### src/rtl/frame_deser.sv
// Serial frame deserialiser. The block hunts for a 4-bit sync header with a
// sliding match, collects DATA_W payload bits MSB-first, then checks one
// even-parity bit. Good frames update data_out and the frame counter. Bad
// frames raise a one-cycle error pulse.
module frame_deser #(
    parameter int         DATA_W   = 8,
    parameter logic [3:0] SYNC_PAT = 4'b1011
) (
    input  logic              clk,
    input  logic              clear,
    input  logic              ser_in,
    input  logic              bit_en,
    output logic [DATA_W-1:0] data_out,
    output logic              data_valid,
    output logic              frame_err,
    output logic              locked,
    output logic [7:0]        frame_cnt
);

    localparam int CNT_W = (DATA_W > 1) ? $clog2(DATA_W) : 1;
    localparam logic [CNT_W-1:0] CNT_LAST = CNT_W'(DATA_W - 1);

    typedef enum logic [1:0] {
        HUNT   = 2'd0,
        DATA   = 2'd1,
        PARITY = 2'd2
    } state_t;

    state_t              state_q, state_d;
    logic [3:0]          win_q, win_d;
    logic [CNT_W-1:0]    cnt_q, cnt_d;
    logic [DATA_W-1:0]   pay_q, pay_d;
    logic [DATA_W-1:0]   dout_q, dout_d;
    logic                valid_q, valid_d;
    logic                err_q, err_d;
    logic                locked_q, locked_d;
    logic [7:0]          fcnt_q, fcnt_d;
    logic [3:0]          win_next;

    // State register and all datapath registers, with synchronous active-low clear.
    always_ff @(posedge clk) begin
        // NOTE: every register here uses <= so all of them update together from
        // the values they held before the edge; blocking = would create order-dependent races.
        if (!clear) begin
            state_q  <= HUNT;
            win_q    <= '0;
            cnt_q    <= '0;
            pay_q    <= '0;
            dout_q   <= '0;
            valid_q  <= 1'b0;
            err_q    <= 1'b0;
            locked_q <= 1'b0;
            fcnt_q   <= '0;
        end else begin
            state_q  <= state_d;
            win_q    <= win_d;
            cnt_q    <= cnt_d;
            pay_q    <= pay_d;
            dout_q   <= dout_d;
            valid_q  <= valid_d;
            err_q    <= err_d;
            locked_q <= locked_d;
            fcnt_q   <= fcnt_d;
        end
    end

    // Next-state logic. With no bit_en, everything holds except the pulses, which self-clear.
    always_comb begin
        // NOTE: every output of this block gets a default before any branch,
        // so no path can leave a variable unassigned and infer a latch.
        state_d  = state_q;
        win_d    = win_q;
        cnt_d    = cnt_q;
        pay_d    = pay_q;
        dout_d   = dout_q;
        valid_d  = 1'b0;
        err_d    = 1'b0;
        locked_d = locked_q;
        fcnt_d   = fcnt_q;
        win_next = {win_q[2:0], ser_in};

        if (bit_en) begin
            unique case (state_q)
                HUNT: begin
                    // Compare the window including the bit arriving now, so the
                    // match is found at any offset.
                    win_d = win_next;
                    if (win_next == SYNC_PAT) begin
                        state_d = DATA;
                        cnt_d   = '0;
                    end
                end
                DATA: begin
                    pay_d = {pay_q[DATA_W-2:0], ser_in};
                    if (cnt_q == CNT_LAST) begin
                        state_d = PARITY;
                        cnt_d   = '0;
                    end else begin
                        cnt_d = cnt_q + CNT_W'(1);
                    end
                end
                PARITY: begin
                    // Return to HUNT with an empty window. The next header
                    // must then be made only of new bits.
                    state_d = HUNT;
                    win_d   = '0;
                    if (ser_in == ^pay_q) begin
                        dout_d   = pay_q;
                        valid_d  = 1'b1;
                        locked_d = 1'b1;
                        fcnt_d   = fcnt_q + 8'd1;
                    end else begin
                        err_d    = 1'b1;
                        locked_d = 1'b0;
                    end
                end
                default: begin
                    state_d = HUNT;
                    win_d   = '0;
                end
            endcase
        end
    end

    assign data_out   = dout_q;
    assign data_valid = valid_q;
    assign frame_err  = err_q;
    assign locked     = locked_q;
    assign frame_cnt  = fcnt_q;

endmodule

### config.mk
export PLATFORM = ihp-sg13g2
export DESIGN_NAME = frame_deser
export DESIGN_NICKNAME = d
export VERILOG_FILES = /design/src/rtl/frame_deser.sv
export SDC_FILE = /design/constraint.sdc
export NUM_CORES = 1
export LEC_CHECK = 0
export BUFFER_PORTS_ARGS = -buffer_cell sg13g2_buf_2
export CAP_MARGIN = 10
export CELL_PAD_IN_SITES_DETAIL_PLACEMENT = 0
export CELL_PAD_IN_SITES_GLOBAL_PLACEMENT = 2
export CORE_ASPECT_RATIO = 0.7
export CORE_UTILIZATION = 38
export DETAILED_ROUTE_END_ITERATION = 10
export PLACE_DENSITY_LB_ADDON = 0.1
export SETUP_SLACK_MARGIN = 0.02
export SLEW_MARGIN = 20
export SYNTH_ARGS = -nofsm -noshare
export SYNTH_HDL_FRONTEND = slang
export SYNTH_SLANG_ARGS = --single-unit
### constraint.sdc
create_clock -name clk -period 1.54 [get_ports clk]
set_input_delay 0.077 -clock clk [delete_from_list [all_inputs] [get_ports clk]]
set_output_delay 0.077 -clock clk [all_outputs]
set_load 0.005 [all_outputs]
==> results.sh, run 1 <==
export IMPL_vdd_ir_drop_worst_mv=3.47
export IMPL_cts_made_buffers=9
export IMPL_antenna_left=0
export IMPL_port_buffers=22
export IMPL_die_h_um=115
export IMPL_post_route_period_util_pct=85.1
export IMPL_crit_path_end_kind="flop"
export IMPL_period_minus_slack_ps=1310
export IMPL_power_frac_comb_pct=2.6
export IMPL_grt_pass1_wl_um=9120
export IMPL_cp_max_fo=7
export IMPL_wirelength_um=5450
export IMPL_setup_tns_ps=0
export IMPL_dpl_hpwl_um=4190
export IMPL_status="completed"
export IMPL_clk_latency_ps=230
export IMPL_place_area_sq_mm=0.00399
export IMPL_setup_viol=0
export IMPL_power_frac_clock_pct=25.8
export IMPL_holdBufCountCts=0
export IMPL_power_frac_seq_pct=71.6
export IMPL_final_max_slew_viol_count=0
export IMPL_grt_setup_unrepaired="no"
export IMPL_netlist_instances=199
export IMPL_yosysWarningCount=1
export IMPL_via_per_inst=5.13
export IMPL_die_x_um=150
export IMPL_p_per_area_mw_per_mm2=414
export IMPL_rows=20
export IMPL_fin_skew_ps=4.47
export IMPL_fmax_ghz=0.763
export IMPL_gp_congestion=0.464
export IMPL_detailedRoute_firstIterationViolations=39
export IMPL_die_area_sq_mm=0.0172
export IMPL_drv_fanout=0
export IMPL_core_area_sq_mm=0.00864
export IMPL_drc=0
export IMPL_tapCellCount=0
export IMPL_max_cap_violations=0
export IMPL_hold_path_class="in2reg"
export IMPL_cts_resized=0
export IMPL_yosysSeqAreaShare_pct=49.0
export IMPL_min_delay_start="clear"
export IMPL_antenna_cells=0
export IMPL_initial_utilization_pct=40.5
export IMPL_postCtsSetupBuffers=0
export IMPL_dr_pass1_iters=4
export IMPL_start_kind="flop"
export IMPL_relSlewSlack_pct=89.7
export IMPL_crit_arrival_ps=1430
export IMPL_io_pins=23
export IMPL_fin_area_sq_mm=0.00415
export IMPL_syn_to_final_growth_pct=18.6
export IMPL_finalHoldViolCount=0
export IMPL_grt_usage_pct=4.73
export IMPL_leakagePower_nw=296
export IMPL_synth_cell_type_count=23
export IMPL_grt_max_degree=9
export IMPL_htreeDepth=3
export IMPL_syn_avg_cell_area_sq_um=17.6
export IMPL_ys_ff_latch=35
export IMPL_switching_share_pct=14.8
export IMPL_clk_path_buf_depth=2
export IMPL_power_net_switching_w=0.000254
export IMPL_layout_drive_gt1_share_pct=12.0
export IMPL_crit_path_start="state_q[1]"
export IMPL_routedWlPerCell_um=19.8
export IMPL_clk_pin_slew_ps=40
export IMPL_worst_ep_required_time_ps=1650
export IMPL_p_int_w=0.00146
export IMPL_worst_slew_pin_slew_ps=257
export IMPL_antenna_found_initial=0
export IMPL_cts_tree="built"
export IMPL_worstReg2RegStart="state_q[1]"
export IMPL_ctsRootBufferMaster="buf_4"
export IMPL_clock_sinks=35
export IMPL_overflow=0
export IMPL_num_vias=1416
export IMPL_netlist_area_sq_mm=0.00350
export IMPL_grt_pass1_vias=1536
export IMPL_critPathKind="reg2reg"
export IMPL_nets=277
metal layers:
metal	routed length, um	vias to the layer above	global-route usage, %
Metal4	32	0	0
Metal1	-	806	-
Metal3	2860	9	8.85
Metal5	0	-	0
Metal2	2560	601	10.1
worst max-delay path: stages, from the launching register on:
cell,delay [ps]
dfrbpq_1,220
nand3b_1,260
buf_2,180
buf_1,100
nor2_1,90
nand2_1,70
mux2_1,150
mux2_1,140
synth_stat cells, drive strengths merged:
cell	number	area share [%]
a21o	1	0.36
a21oi	4	1.0
a22oi	4	1.2
and2	30	7.8
buf	11	2.7
dfrbpq	35	49
inv	7	1.1
mux2	34	18
nand2	8	1.7
nand2b	6	1.6
nand3	2	0.52
nand3b	1	0.36
nand4	3	0.93
nor2	23	4.8
nor2b	1	0.26
nor3	13	3.4
o21ai	2	0.52
or2	3	0.78
or4	1	0.42
tiehi	1	0.21
xnor2	8	3.3
xor2	1	0.42
kinds of logic (layout without fill, tap and decap cells):
logic type | after synthesis | after routing | synth area share [%]
other | 1 | 35 | 0.208
and+or+nand+nor | 91 | 91 | 22.4
DFF | 35 | 35 | 49.0
xor gates and xnor gates | 9 | 9 | 3.74
AOI/OAI and AO/OA | 11 | 11 | 3.16
buffers and inverters | 18 | 61 | 3.79
muxes | 34 | 34 | 17.6
state kept, by name, indices dropped and copies added (netlist names):
name        cells
pay_q           8
state_q         2
win_q           3
data_out        8
cnt_q           3
frame_cnt       8
frame_err       1
locked          1
data_valid      1
layout by cell type, fill, tap and decap left out:
| cell | count |
|---|---|
| dfrbpq_1 | 35 |
| tiehi | 35 |
| mux2_1 | 34 |
| and2_1 | 30 |
| nor2_1 | 23 |
| buf_2 | 23 |
| buf_1 | 16 |
| nor3_1 | 13 |
| inv_1 | 12 |
| buf_4 | 10 |
| xnor2_1 | 8 |
| nand2_1 | 8 |
| nand2b_1 | 6 |
| a22oi_1 | 4 |
| a21oi_1 | 4 |
| nand4_1 | 3 |
| or2_1 | 3 |
| o21ai_1 | 2 |
| nand3_1 | 2 |
| nand3b_1 | 1 |
| xor2_1 | 1 |
| a21o_1 | 1 |
| nor2b_1 | 1 |
| or4_1 | 1 |
cell type report:
| type | count | area, sq um |
|---|---|---|
| tie cells | 35 | 254 |
| flip-flops and latches | 35 | 1710 |
| multi-input cells | 145 | 1640 |
| clock inverters | 5 | 27.2 |
| fillers | 520 | 4490 |
| inverters | 7 | 38.1 |
| repair buffers | 40 | 339 |
| clock buffers | 9 | 131 |
power by group through the flow:
| stage | Clock, W | Combinational (W) | Sequential [W] |
|---|---|---|---|
| finish | 0.000443 | 0.0000446 | 0.00123 |
| global route | 0.000508 | 0.0000522 | 0.00123 |
| CTS | 0.000460 | 0.0000442 | 0.00123 |
| detailed placement | 0 | 0.0000442 | 0.00125 |
| global placement | 0 | 0.0000443 | 0.00125 |
| floorplan | 0 | 0.0000292 | 0.00125 |
final timing paths:
kind                   to  cells past startpoint  slack, ps
min              pay_q[0]                      2         50
max          frame_cnt[1]                      7        230
min reg2reg        locked                      2        300
max reg2reg  frame_cnt[1]                      7        230
through the flow:
stage / hold slack [ps] / setup WS (ps) / instances / utilization, % / power, W
floorplan: 191 / 377 / 233 / - / 0.00127
global placement: 283 / 238 / 262 / 46.2 / 0.00129
detailed placement: 284 / 215 / 262 / 46.2 / 0.00129
CTS: 37.3 / 194 / 276 / 48.0 / 0.00173
global route: 27.0 / 57.7 / 276 / 48.0 / 0.00179
finish: 45.4 / 229 / 276 / 48.0 / 0.00172
Power figures use the tool's default switching activity.
==> run 2, diff against run 1 <==
--- a/config.mk
+++ b/config.mk
@@ -5,7 +5,7 @@
 export SDC_FILE = /design/constraint.sdc
 export NUM_CORES = 1
 export LEC_CHECK = 0
-export BUFFER_PORTS_ARGS = -buffer_cell sg13g2_buf_2
+export BUFFER_PORTS_ARGS = -buffer_cell sg13g2_buf_4
 export CAP_MARGIN = 10
 export CELL_PAD_IN_SITES_DETAIL_PLACEMENT = 0
 export CELL_PAD_IN_SITES_GLOBAL_PLACEMENT = 2
==> results.sh, run 2 (synthesized netlist as in run 1, its figures left out) <==
export IMPL_post_route_period_util_pct=84.6
export IMPL_dpl_hpwl_um=4080
export IMPL_setup_viol=0
export IMPL_cts_made_buffers=9
export IMPL_worst_slew_pin_slew_ps=249
export IMPL_cts_tree="built"
export IMPL_status="completed"
export IMPL_overflow=0
export IMPL_drc=0
export IMPL_syn_to_final_growth_pct=22.6
export IMPL_crit_arrival_ps=1410
export IMPL_num_vias=1444
export IMPL_die_h_um=115
export IMPL_dp_cells=264
export IMPL_io_pins=23
export IMPL_setup_tns_ps=0
export IMPL_vdd_ir_drop_worst_mv=14.2
export IMPL_gp_congestion=0.462
export IMPL_finalNonFillerCells=278
export IMPL_cp_max_fo=8
export IMPL_worst_ep_required_time_ps=1640
export IMPL_fmax_ghz=0.768
export IMPL_initial_utilization_pct=40.5
export IMPL_antenna_cells=0
export IMPL_total_power_w=0.00172
export IMPL_period_minus_slack_ps=1300
export IMPL_start_kind="flop"
export IMPL_holdBufCountCts=0
export IMPL_clk_path_buf_depth=2
export IMPL_grt_max_degree=9
export IMPL_routedWlPerCell_um=19.2
export IMPL_drv_fanout=0
export IMPL_layout_drive_gt1_share_pct=11.9
export IMPL_cts_resized=0
export IMPL_die_area_sq_mm=0.0172
export IMPL_ctsRootBufferMaster="buf_4"
export IMPL_grt_pass1_wl_um=9060
export IMPL_clock_sinks=35
export IMPL_clk_latency_ps=230
export IMPL_antenna_found_initial=0
export IMPL_final_max_slew_viol_count=0
export IMPL_via_per_inst=5.19
export IMPL_core_area_sq_mm=0.00864
export IMPL_port_buffers=22
export IMPL_layout_common_cells="dfrbpq_1 (35), tiehi (35), mux2_1 (34), buf_4 (33), and2_1 (30)"
export IMPL_detailedRoute_firstIterationViolations=31
export IMPL_leakagePower_nw=294
export IMPL_htreeDepth=3
export IMPL_p_per_area_mw_per_mm2=402
export IMPL_crit_path_end_kind="flop"
export IMPL_die_x_um=150
export IMPL_dr_pass1_iters=4
export IMPL_nets=279
export IMPL_grt_usage_pct=4.67
export IMPL_grt_pass1_vias=1598
export IMPL_rows=20
export IMPL_antenna_left=0
export IMPL_fin_skew_ps=3.82
export IMPL_finalHoldViolCount=0
export IMPL_hold_path_class="in2reg"
export IMPL_max_cap_violations=0
export IMPL_critPathKind="reg2reg"
export IMPL_clk_pin_slew_ps=40
export IMPL_relSlewSlack_pct=90.1
export IMPL_wirelength_um=5340
export IMPL_postCtsSetupBuffers=0
export IMPL_tapCellCount=0
export IMPL_grt_setup_unrepaired="no"
-- run 2: cell types whose count changed in the layout (fill, tap and decap cells not counted) --
| cell | previous run | this run |
|---|---|---|
| buf_1 | 16 | 18 |
| buf_4 | 10 | 33 |
| buf_2 | 23 | 0 |
-- run 2: worst max-delay path: stages (launching register included) --
cell and delay [ps]:
dfrbpq_1 220, xnor2_1 110, xnor2_1 110, xnor2_1 120, buf_1 230, buf_1 140, mux2_1 180, a21oi_1 60
-- run 2: power breakdown --
group | internal (W) | switching (W) | total, W
clock | 0.000224 | 0.000223 | 0.000447
sequential | 0.00123 | 0.000000995 | 0.00123
combinational | 0.0000131 | 0.0000338 | 0.0000469
-- run 2: cell type report --
| cell class | instances | area [sq um] |
|---|---|---|
| clock buffer | 9 | 131 |
| clock inverter | 5 | 27.2 |
| fill | 495 | 4350 |
| inverter | 7 | 38.1 |
| multi-input combinational | 145 | 1640 |
| sequential | 35 | 1710 |
| tie | 35 | 254 |
| timing repair buffer | 42 | 479 |
-- run 2: worst paths after layout --
path	startpoint	endpoint	slack, ps	cells past startpoint
worst max register to register	pay_q[5]	locked	240	7
worst min-delay path	clear	pay_q[3]	20	2
worst max-delay path	pay_q[5]	locked	240	7
worst min register to register	locked	locked	310	2
-- run 2: layer usage --
layer | global-route usage [%] | wire length (um) | vias to the layer above
Metal2 | 9.51 | 2470 | 630
Metal4 | 0 | 3 | 0
Metal3 | 9.14 | 2870 | 4
Metal1 | - | - | 810
Metal5 | 0 | 0 | -
-- run 2: stage by stage --
step	worst slack [ps]	instance area, sq um	utilization (%)	hold WS, ps
final	238	4290	49.6	20.4
after global routing	85.6	4290	49.6	8.51
after CTS	217	4290	49.6	12.9
after detailed placement	235	4130	47.8	258
after global placement	257	4130	47.8	256
after floorplan	377	3740	-	191
==> run 3, diff against run 2 <==
--- a/config.mk
+++ b/config.mk
@@ -10,7 +10,7 @@
 export CELL_PAD_IN_SITES_DETAIL_PLACEMENT = 0
 export CELL_PAD_IN_SITES_GLOBAL_PLACEMENT = 2
 export CORE_ASPECT_RATIO = 0.7
-export CORE_UTILIZATION = 38
+export CORE_UTILIZATION = 36
 export DETAILED_ROUTE_END_ITERATION = 10
 export PLACE_DENSITY_LB_ADDON = 0.1
 export SETUP_SLACK_MARGIN = 0.02
==> constraint.sdc (replaced) <==
create_clock -name clk -period 1.1 [get_ports clk]
set_input_delay 0.055 -clock clk [delete_from_list [all_inputs] [get_ports clk]]
set_output_delay 0.055 -clock clk [all_outputs]
set_load 0.005 [all_outputs]
==> results.sh, run 3 (synthesized netlist as in run 1, its figures left out) <==
export IMPL_worst_ep_required_time_ps=1210
export IMPL_critPathKind="reg2reg"
export IMPL_post_route_period_util_pct=106
export IMPL_ctsRootBufferMaster="buf_4"
export IMPL_cp_max_fo=8
export IMPL_cts_tree="built"
export IMPL_grt_max_degree=9
export IMPL_crit_arrival_ps=1280
export IMPL_detailedRoute_firstIterationViolations=46
export IMPL_wirelength_um=5590
export IMPL_die_area_sq_mm=0.0179
export IMPL_finalHoldViolCount=0
export IMPL_syn_to_final_growth_pct=27.8
export IMPL_gp_congestion=0.481
export IMPL_rrSetupSlack_ps=-70
export IMPL_cts_made_buffers=9
export IMPL_rows=21
export IMPL_worst_slew_pin_slew_ps=155
export IMPL_hold_depth=3
export IMPL_hold_path_class="in2reg"
export IMPL_clk_latency_ps=230
export IMPL_via_per_inst=4.94
export IMPL_antenna_left=0
export IMPL_tapCellCount=0
export IMPL_fin_util_pct=48.1
export IMPL_rr_endpoint="frame_cnt[2]"
export IMPL_leakagePower_nw=320
export IMPL_clk_path_buf_depth=2
export IMPL_hold_end="win_q[0]"
export IMPL_routedWlPerCell_um=18.9
export IMPL_top_layer="Metal4"
export IMPL_power_frac_clock_pct=26.9
export IMPL_clock_sinks=35
export IMPL_initial_utilization_pct=37.6
export IMPL_overflow=0
export IMPL_total_power_w=0.00245
export IMPL_setup_viol=16
export IMPL_grt_setup_unrepaired="yes"
export IMPL_start_kind="flop"
export IMPL_power_frac_comb_pct=2.8
export IMPL_final_common_cell="buf_4"
export IMPL_io_pins=23
export IMPL_grt_pass1_vias=1599
export IMPL_metal4WireLength_um=31
export IMPL_crit_path_end_kind="flop"
export IMPL_period_minus_slack_ps=1170
export IMPL_grt_usage_pct=4.65
export IMPL_fin_ws_ps=-70.7
export IMPL_vdd_ir_drop_worst_mv=10.5
export IMPL_p_per_area_mw_per_mm2=548
export IMPL_wirelength_metal2_um=2700
export IMPL_cts_resized=0
export IMPL_power_frac_seq_pct=70.3
export IMPL_max_cap_violations=0
export IMPL_relSlewSlack_pct=93.8
export IMPL_holdWs_ps=31.4
export IMPL_layout_drive_gt1_share_pct=15.2
export IMPL_drc=0
export IMPL_num_vias=1463
export IMPL_htreeDepth=3
export IMPL_dr_pass1_iters=4
export IMPL_fin_skew_ps=6.36
export IMPL_die_x_um=153
export IMPL_violations="negative setup slack"
export IMPL_drv_fanout=0
export IMPL_setup_tns_ps=-600
export IMPL_layout_common_cells="buf_4 (36), tiehi (35), mux2_1 (34), dfrbpq_1 (31), and2_1 (30)"
export IMPL_p_int_w=0.00208
export IMPL_dpl_hpwl_um=4290
export IMPL_clk_pin_slew_ps=40
export IMPL_port_buffers=22
export IMPL_die_h_um=117
export IMPL_switching_share_pct=15.3
export IMPL_final_max_slew_viol_count=0
export IMPL_fmax_ghz=0.854
export IMPL_core_area_sq_mm=0.00930
export IMPL_reg2regPathDepth=6
export IMPL_route_metal3_wl_um=2860
export IMPL_pre_cts_ws_ps=-63.2
export IMPL_power_net_switching_w=0.000374
export IMPL_grt_pass1_wl_um=9220
export IMPL_status="finished with violations"
export IMPL_nets=295
export IMPL_antenna_cells=0
export IMPL_worstReg2RegStart="pay_q[4]"
export IMPL_antenna_found_initial=0
export IMPL_min_delay_start="ser_in"
-- run 3: worst max path at each step --
stage,slack [ps],to,startpoint
6_report,-70,frame_cnt[2],pay_q[4]
5_1_grt,-170,frame_cnt[2],pay_q[7]
4_1_cts,-80,frame_cnt[2],pay_q[4]
3_5_place_dp,-60,frame_cnt[2],pay_q[4]
3_3_place_gp,-40,frame_cnt[4],pay_q[4]
2_1_floorplan,-50,frame_cnt[0],pay_q[4]
-- run 3: layout make-up --
cell class	instances	area, sq um
tie cells	35	254
clock inverters	5	27.2
multi-input cells	145	1640
clock buffers	11	145
fillers	570	4830
repair buffers	58	640
inverters	7	38.1
flip-flops and latches	35	1720
-- run 3: power by group through the flow --
stage / sequential (W) / clock [W] / combinational [W]
detailed placement: 0.00174 / 0 / 0.0000674
floorplan: 0.00174 / 0 / 0.0000408
global route: 0.00172 / 0.000741 / 0.0000792
global placement: 0.00174 / 0 / 0.0000673
CTS: 0.00172 / 0.000693 / 0.0000676
finish: 0.00172 / 0.000659 / 0.0000685
-- run 3: layer usage --
| layer | vias up | track usage (%) |
|---|---|---|
| Metal1 | 844 | - |
| Metal2 | 606 | 10.4 |
| Metal3 | 13 | 8.41 |
| Metal4 | 0 | 0 |
| Metal5 | - | 0 |
-- run 3: per-stage QoR --
step | instances | cell area, sq um
floorplan | 233 | 3760
global placement | 279 | 4290
detailed placement | 279 | 4290
CTS | 295 | 4460
global route | 296 | 4470
finish | 296 | 4470
-- run 3: critical path, cell delays in order (launching register included) --
cell      delay, ps
dfrbpq_2        190
xnor2_1         100
xnor2_1         110
xnor2_1         160
buf_4           180
mux2_1          180
mux2_1          130
-- run 3: timing repair --
| item | 4_1_cts | 5_1_grt |
|---|---|---|
| setup endpoints to repair | 19 | 19 |
| setup buffers | 0 | 1 |
| hold buffers | 0 | 0 |
